## config.mk

```make
export PLATFORM = asap7
export DESIGN_NAME = osc_channel_scheduler
export DESIGN_NICKNAME = d
export VERILOG_FILES = /design/src/rtl/osc_channel_scheduler.sv
export SDC_FILE = /design/constraint.sdc
export NUM_CORES = 1
export LEC_CHECK = 0
export BUFFER_PORTS_ARGS = -buffer_cell BUFx2_ASAP7_75t_R
export CAP_MARGIN = 30
export CORE_MARGIN = 1
export CORE_UTILIZATION = 30
export CORNER = BC
export CTS_CLUSTER_DIAMETER = 30
export DETAILED_ROUTE_END_ITERATION = 6
export GPL_TIMING_DRIVEN = 0
export PLACE_DENSITY = 0.55
export SLEW_MARGIN = 20
export SYNTH_ARGS = -nofsm -noshare
export SYNTH_HDL_FRONTEND = slang
export SYNTH_SLANG_ARGS = --single-unit
```

## constraint.sdc

```tcl
# times in ps, capacitances in fF
create_clock -name clk -period 2570 [get_ports clk]
set_input_delay 514 -clock clk [delete_from_list [all_inputs] [get_ports clk]]
set_output_delay 514 -clock clk [all_outputs]
set_load 0.5 [all_outputs]
```

## src/rtl/osc_channel_scheduler.sv

```systemverilog
// osc_channel_scheduler
//   One 16-bit coupled sine/cosine update engine shared by NCH waveform
//   channels. Each channel keeps its own sine/cos state, rate divider and
//   output mode. Due channels are granted round-robin. 8-bit samples leave
//   on a valid/ready stream.
//
// Build option
//   OSC_OVERRUN_EN : adds the 'overrun' output. It holds one sticky bit per
//                    channel, set when a tick is dropped. Without it, dropped
//                    ticks are discarded silently.
//
// Ports
//   clk, rst     clock (rising edge), asynchronous active-high reset
//   start        pulse: set running, restart all divider counters at 0
//   stop         pulse: clear running and every pending flag (wins over start)
//   cfg_we       config strobe for channel cfg_ch: reload its sine/cos,
//                clear counter/pending, update cfg_div / cfg_mode
//   cfg_div      tick period minus 1 (0 = due every cycle)
//   cfg_mode     0 = raw sine[15:8], 1 = full-wave rectified
//   out_valid    sample available          out_ready  sink accepts it
//   out_ch       channel of out_sample     out_sample 8-bit sample
//   busy         engine not idle
//   o_dbg_state  current engine FSM state (IDLE=0 LOAD=1 SIN=2 COS=3 EMIT=4)
//   overrun      (OSC_OVERRUN_EN only) sticky dropped-tick flag per channel
//
// Stream handshake: out_valid rises when EMIT is entered. out_ch and
// out_sample hold steady until the cycle in which out_valid & out_ready are
// both high. The sample transfers on that rising edge. out_valid never drops
// before the transfer, except on rst.
module osc_channel_scheduler #(
    parameter int                 NCH      = 4,
    parameter int                 SHIFT    = 6,
    parameter logic signed [15:0] INIT_AMP = 16'sd30000,
    parameter int                 DIV_W    = 16,
    localparam int                CW       = $clog2(NCH)
) (
    input  logic             clk,
    input  logic             rst,
    input  logic             start,
    input  logic             stop,
    input  logic             cfg_we,
    input  logic [CW-1:0]    cfg_ch,
    input  logic [DIV_W-1:0] cfg_div,
    input  logic             cfg_mode,
    output logic             out_valid,
    input  logic             out_ready,
    output logic [CW-1:0]    out_ch,
    output logic [7:0]       out_sample,
    output logic             busy,
`ifdef OSC_OVERRUN_EN
    output logic [NCH-1:0]   overrun,
`endif
    output logic [2:0]       o_dbg_state
);

    typedef enum logic [2:0] {
        S_IDLE = 3'd0,
        S_LOAD = 3'd1,
        S_SIN  = 3'd2,
        S_COS  = 3'd3,
        S_EMIT = 3'd4
    } state_t;

    state_t             r_state, w_next;
    logic               r_running;
    logic [CW-1:0]      r_rr, r_ch, r_out_ch;
    logic [7:0]         r_out_sample;
    logic               r_kill;          // in-flight channel was reconfigured
    logic signed [15:0] r_s, r_c;

    logic signed [15:0] r_sin [NCH];
    logic signed [15:0] r_cos [NCH];
    logic [DIV_W-1:0]   r_div [NCH];
    logic [DIV_W-1:0]   r_cnt [NCH];
    logic [NCH-1:0]     r_mode, r_pending;

    logic [NCH-1:0]     w_tick, w_cfg_hit, w_in_flight;
    logic               w_grant_valid;
    logic [CW-1:0]      w_grant_ch, w_rr_next;
    logic signed [15:0] w_s_next, w_c_next;
    logic [7:0]         w_raw, w_sample;
    logic               w_start_go, w_cfg_on_engine, w_wb_en, w_grant_take;

    assign w_start_go      = start && !stop;
    assign w_cfg_on_engine = cfg_we && (cfg_ch == r_ch);
    assign w_grant_take    = (r_state == S_IDLE) && w_grant_valid;

    always_comb begin
        w_tick      = '0;
        w_cfg_hit   = '0;
        w_in_flight = '0;
        for (int i = 0; i < NCH; i++) begin
            w_tick[i]      = r_running && (r_cnt[i] == r_div[i]);
            w_cfg_hit[i]   = cfg_we && (cfg_ch == CW'(i));
            w_in_flight[i] = (r_state != S_IDLE) && (r_ch == CW'(i));
        end
    end

    // Round-robin: scan from the far end back toward r_rr, so the pending
    // channel closest to r_rr (inclusive) is the one left standing.
    always_comb begin
        logic [CW:0] v_idx;
        logic [CW:0] v_nxt;
        v_idx         = '0;
        v_nxt         = '0;
        w_grant_valid = 1'b0;
        w_grant_ch    = '0;
        for (int k = NCH - 1; k >= 0; k--) begin
            v_idx = {1'b0, r_rr} + (CW + 1)'(k);
            if (v_idx >= (CW + 1)'(NCH))
                v_idx = v_idx - (CW + 1)'(NCH);
            if (r_pending[v_idx[CW-1:0]]) begin
                w_grant_valid = 1'b1;
                w_grant_ch    = v_idx[CW-1:0];
            end
        end
        v_nxt = {1'b0, w_grant_ch} + (CW + 1)'(1);
        if (v_nxt == (CW + 1)'(NCH))
            v_nxt = '0;
        w_rr_next = v_nxt[CW-1:0];
    end

    // In SIN, r_s still holds the old sine. In COS, r_s already holds s',
    // so the cosine update uses the new sine.
    assign w_s_next = r_s + (r_c >>> SHIFT);
    assign w_c_next = r_c - (r_s >>> SHIFT);
    assign w_raw    = r_s[15:8];

    always_comb begin
        w_sample = w_raw;
        if (r_mode[r_ch] && w_raw[7]) begin
            if (w_raw == 8'h80)
                w_sample = 8'h7F;                  // |-128| saturates
            else
                w_sample = 8'(~w_raw + 8'd1);
        end
    end

    // Write-back happens once, on the COS -> EMIT edge, unless the channel
    // was reconfigured while in flight.
    assign w_wb_en = (r_state == S_COS) && !r_kill && !w_cfg_on_engine;

    always_comb begin
        w_next = r_state;
        case (r_state)
            S_IDLE:  if (w_grant_valid) w_next = S_LOAD;
            S_LOAD:  w_next = S_SIN;
            S_SIN:   w_next = S_COS;
            S_COS:   w_next = S_EMIT;
            S_EMIT:  if (out_ready) w_next = S_IDLE;
            default: w_next = S_IDLE;
        endcase
    end

    always_ff @(posedge clk or posedge rst) begin
        if (rst) r_state <= S_IDLE;
        else     r_state <= w_next;
    end

    always_ff @(posedge clk or posedge rst) begin
        if (rst) begin
            r_rr         <= '0;
            r_ch         <= '0;
            r_kill       <= 1'b0;
            r_s          <= '0;
            r_c          <= '0;
            r_out_ch     <= '0;
            r_out_sample <= '0;
        end else begin
            case (r_state)
                S_IDLE: begin
                    if (w_grant_valid) begin
                        r_ch   <= w_grant_ch;
                        r_rr   <= w_rr_next;
                        r_kill <= 1'b0;
                    end
                end
                S_LOAD: begin
                    r_s <= r_sin[r_ch];
                    r_c <= r_cos[r_ch];
                    if (w_cfg_on_engine) r_kill <= 1'b1;
                end
                S_SIN: begin
                    r_s <= w_s_next;
                    if (w_cfg_on_engine) r_kill <= 1'b1;
                end
                S_COS: begin
                    r_c          <= w_c_next;
                    r_out_ch     <= r_ch;
                    r_out_sample <= w_sample;
                end
                default: ;
            endcase
        end
    end

    always_ff @(posedge clk or posedge rst) begin
        if (rst)             r_running <= 1'b0;
        else if (stop)       r_running <= 1'b0;
        else if (w_start_go) r_running <= 1'b1;
    end

    // Per-channel state. A config write beats anything else that happens to
    // the same channel in that cycle, including a tick.
    always_ff @(posedge clk or posedge rst) begin
        if (rst) begin
            for (int i = 0; i < NCH; i++) begin
                r_sin[i]     <= '0;
                r_cos[i]     <= INIT_AMP;
                r_div[i]     <= '0;
                r_cnt[i]     <= '0;
                r_mode[i]    <= 1'b0;
                r_pending[i] <= 1'b0;
            end
        end else begin
            for (int i = 0; i < NCH; i++) begin
                if (w_cfg_hit[i]) begin
                    r_sin[i]     <= '0;
                    r_cos[i]     <= INIT_AMP;
                    r_div[i]     <= cfg_div;
                    r_mode[i]    <= cfg_mode;
                    r_cnt[i]     <= '0;
                    r_pending[i] <= 1'b0;
                end else begin
                    if (w_start_go)
                        r_cnt[i] <= '0;
                    else if (r_running)
                        r_cnt[i] <= w_tick[i] ? '0 : r_cnt[i] + 1'b1;

                    // A tick that lands while pending or in flight is lost.
                    if (stop)
                        r_pending[i] <= 1'b0;
                    else if (w_grant_take && (w_grant_ch == CW'(i)))
                        r_pending[i] <= 1'b0;
                    else if (w_tick[i] && !w_in_flight[i])
                        r_pending[i] <= 1'b1;

                    if (w_wb_en && (r_ch == CW'(i))) begin
                        r_sin[i] <= r_s;
                        r_cos[i] <= w_c_next;
                    end
                end
            end
        end
    end

`ifdef OSC_OVERRUN_EN
    logic [NCH-1:0] r_overrun;

    always_ff @(posedge clk or posedge rst) begin
        if (rst) begin
            r_overrun <= '0;
        end else begin
            for (int i = 0; i < NCH; i++) begin
                if (w_cfg_hit[i])
                    r_overrun[i] <= 1'b0;
                else if (w_tick[i] && (r_pending[i] || w_in_flight[i]))
                    r_overrun[i] <= 1'b1;
            end
        end
    end

    assign overrun = r_overrun;
`else
    // Dropped ticks leave no trace in this build.
`endif

    assign out_valid   = (r_state == S_EMIT);
    assign busy        = (r_state != S_IDLE);
    assign out_ch      = r_out_ch;
    assign out_sample  = r_out_sample;
    assign o_dbg_state = r_state;

endmodule

```

==> impl_metrics.toml <==
[run_status]
status = "finished clean"

[logic_synthesis]
ys.flop_type = "DFFASRHQNx1"
synth_compound_area_share_pct = 21.72
yosysWarnings = 1
synthTopCellsByArea = "DFFASRHQNx1 (45%), OAI21x1 (5.7%), OR3x1 (5.3%)"
yosysMostFrequentCell = "DFFASRHQNx1"
synthCells = 1785
synth_top_area_share_pct = 44.89
avgSynthCellArea_um2 = 0.1490
synth_cell_type_count = 46
synth-xor-area-share_pct = 7.317
synthTopCellsByCount = "DFFASRHQNx1 (315), OR3x1 (162), NAND2x1 (150)"
seq_area_frac_synth_pct = 44.89
synthSimpleGateAreaFrac_pct = 20.24
synth_comb_area_leader = "compound AO/OA/AOI/OAI gates"
postSynth.asyncResetShare_pct = 100.0
syn_area_um2 = 266.0
yosysTopAreaCell = "DFFASRHQNx1"
ys_ff_latch = 315
synth_adder_area_share_pct = 0.4988

[floorplanning]
core_area_um2 = 874.1
start_util_pct = 30.43
die_h_um = 31.78
die_w_um = 31.78
dieArea_um2 = 1010
ioPinCount = 40
rows = 109

[drt]
ant_nets = 0
drt-total-wl_um = 7478
drc = 0
initialDrtViolationCount = 548
num_vias = 19711
detail_route.wl_per_cell_um = 3.050
first_pass_iters = 4
vias_per_cell = 8.039

[grt]
m2_usage_pct = 21.98
track_usage_pct = 8.712
first_global_vias = 16945
use_m4_pct = 2.145
grt_use_m3_pct = 17.42
grt_max_degree = 44
grt_pass1_wl_um = 10850
grt.busiest_layer = "M2"
grt_overflow = 0

[cts]
cts_tree = "built"
h-tree-depth = 1
clk_latency_ps = 72
clk_pin_slew_worst_paths_ps = 20
clockBufferDepth = 3
cts_root_buf = "BUFx8"
cts_made_buffers = 19
cts-resized-gates = 0
ctsHoldBuffers = 0
clock-sinks = 315
cts_setup_buffers = 0

[timing]
max-slew-margin-rel_pct = 65.73
period_needed_ps = 755.9
finClkSkew_ps = 10.72
fin_tns_setup_ps = 0
final-hold-violation-count = 0
max_freq_mhz = 1323
setup_viol = 0
worstMarginPinSlew_ps = 109.7
slew_viol_final = 0
rsz0062_at_grt = "no"
finalCritPeriodShare_pct = 29.41

[finish]
finalNonFillerCells = 2452
area_growth_pct = 13.01
diodes = 0
final_area_um2 = 300.6
final_util_pct = 34.39
final_nets = 2194
drive_gt1_share_pct = 30.98

[placement]
place_area_um2 = 293.1
gp_congestion = 0.5782
dpl.cell_count = 2419
io_buffer_count = 39
hpwl_um = 5513

[setup_path]
start_kind = "register"
critPathMaxFanout = 10
crit_type = "register to output port"
critPathCaptureType = "output port"
worstPathRequired_ps = 2056
crit_arrival_ps = 242

[power_and_ir_drop]
p_per_area_nw_per_um2 = 2855
power_mw = 0.8584
leakage_nw = 156.0
ir_drop_uv = 971.9

[worst_hold_path]
worstHoldPathType = "register to register"

[flow_run]
cap_viol_max_count = 0
==> registers in the layout (all words and copies together), names as in the netlist, 2 cells and up <==
register and flops:
out_ch 2, r_rr 2, r_cos 64, r_ch 2, r_mode 4, r_s 16, o_dbg_state 3, r_c 16
r_div 64, r_sin 64, r_pending 4, r_cnt 64, out_sample 8
==> layout by cell type (no fill, tap or decap), types with 24 or more instances in the layout <==
master / count
BUFx16f: 24
AND3x1: 92
INVx1: 95
DFFASRHQNx1: 315
XNOR2x2: 45
OR2x2: 54
OA211x2: 74
AO21x1: 85
TIEHIx1: 315
OR4x1: 26
BUFx2: 144
AOI21x1: 36
OR3x1: 162
NAND2x1: 150
XOR2x2: 72
OA21x2: 113
OAI21x1: 129
AND2x2: 63
==> routing by layer <==
metal / part of all wire, % / vias to the layer above / routed length (µm)
M1: - / 6656 / -
M2: 40 / 11659 / 2979
M3: 48 / 1296 / 3625
M4: 10 / 98 / 764
M5: 1.4 / 2 / 107
M6: 0 / 0 / 0
M7: 0 / - / 0
==> worst max-delay path, stage by stage, from the launching register on <==
cell,delay (ps)
DFFASRHQNx1,45
BUFx2,28
NAND2x1,37
OR2x2,23
BUFx2,18
BUFx2,16
==> per-stage QoR <==
step	worst slack (ps)	hold WS [ps]
4_1_cts	1815	38.80
3_5_place_dp	1819	38.39
5_1_grt	1808	39.73
2_1_floorplan	1212	36.88
6_report	1814	38.52
3_3_place_gp	935.3	38.01
==> cell type report <==
class	instances	area [µm²]
tie	315	13.78
clock buffer	27	6.969
clock inverter	6	0.5103
sequential	315	119.4
fill	4028	573.4
inverter	102	4.578
buffer	126	9.608
tap	273	7.961
multi-input combinational	1241	132.4
timing repair buffer	47	5.409
==> logic make-up (layout without fill, tap and decap cells) <==
family,after synthesis,in the layout
AO/OA/AOI/OAI,511,511
XOR/XNOR,121,121
buffers and inverters,228,308
AND/OR/NAND/NOR,600,600
other,1,315
flip-flops,315,315
adder cells (fa/ha/maj),9,9
==> final timing paths <==
kind,start,end,slack (ps),cells after the start
worst max-delay path,o_dbg_state[2],busy,1814,5
worst min-delay path,out_sample[3],out_sample[3],39,1
worst max register to register,r_s[6],r_cos[30],2251,10
worst min register to register,out_sample[3],out_sample[3],39,1
max in group asynchronous,rst,r_cos[46],1957,5
min in group asynchronous,rst,r_cnt[17],454,2
==> power breakdown <==
part / internal, mW / switching (mW)
registers: 0.219 / 0.0370
clock network: 0.0768 / 0.0697
logic: 0.210 / 0.246
Note: power is estimated with default switching activity, not from simulation.
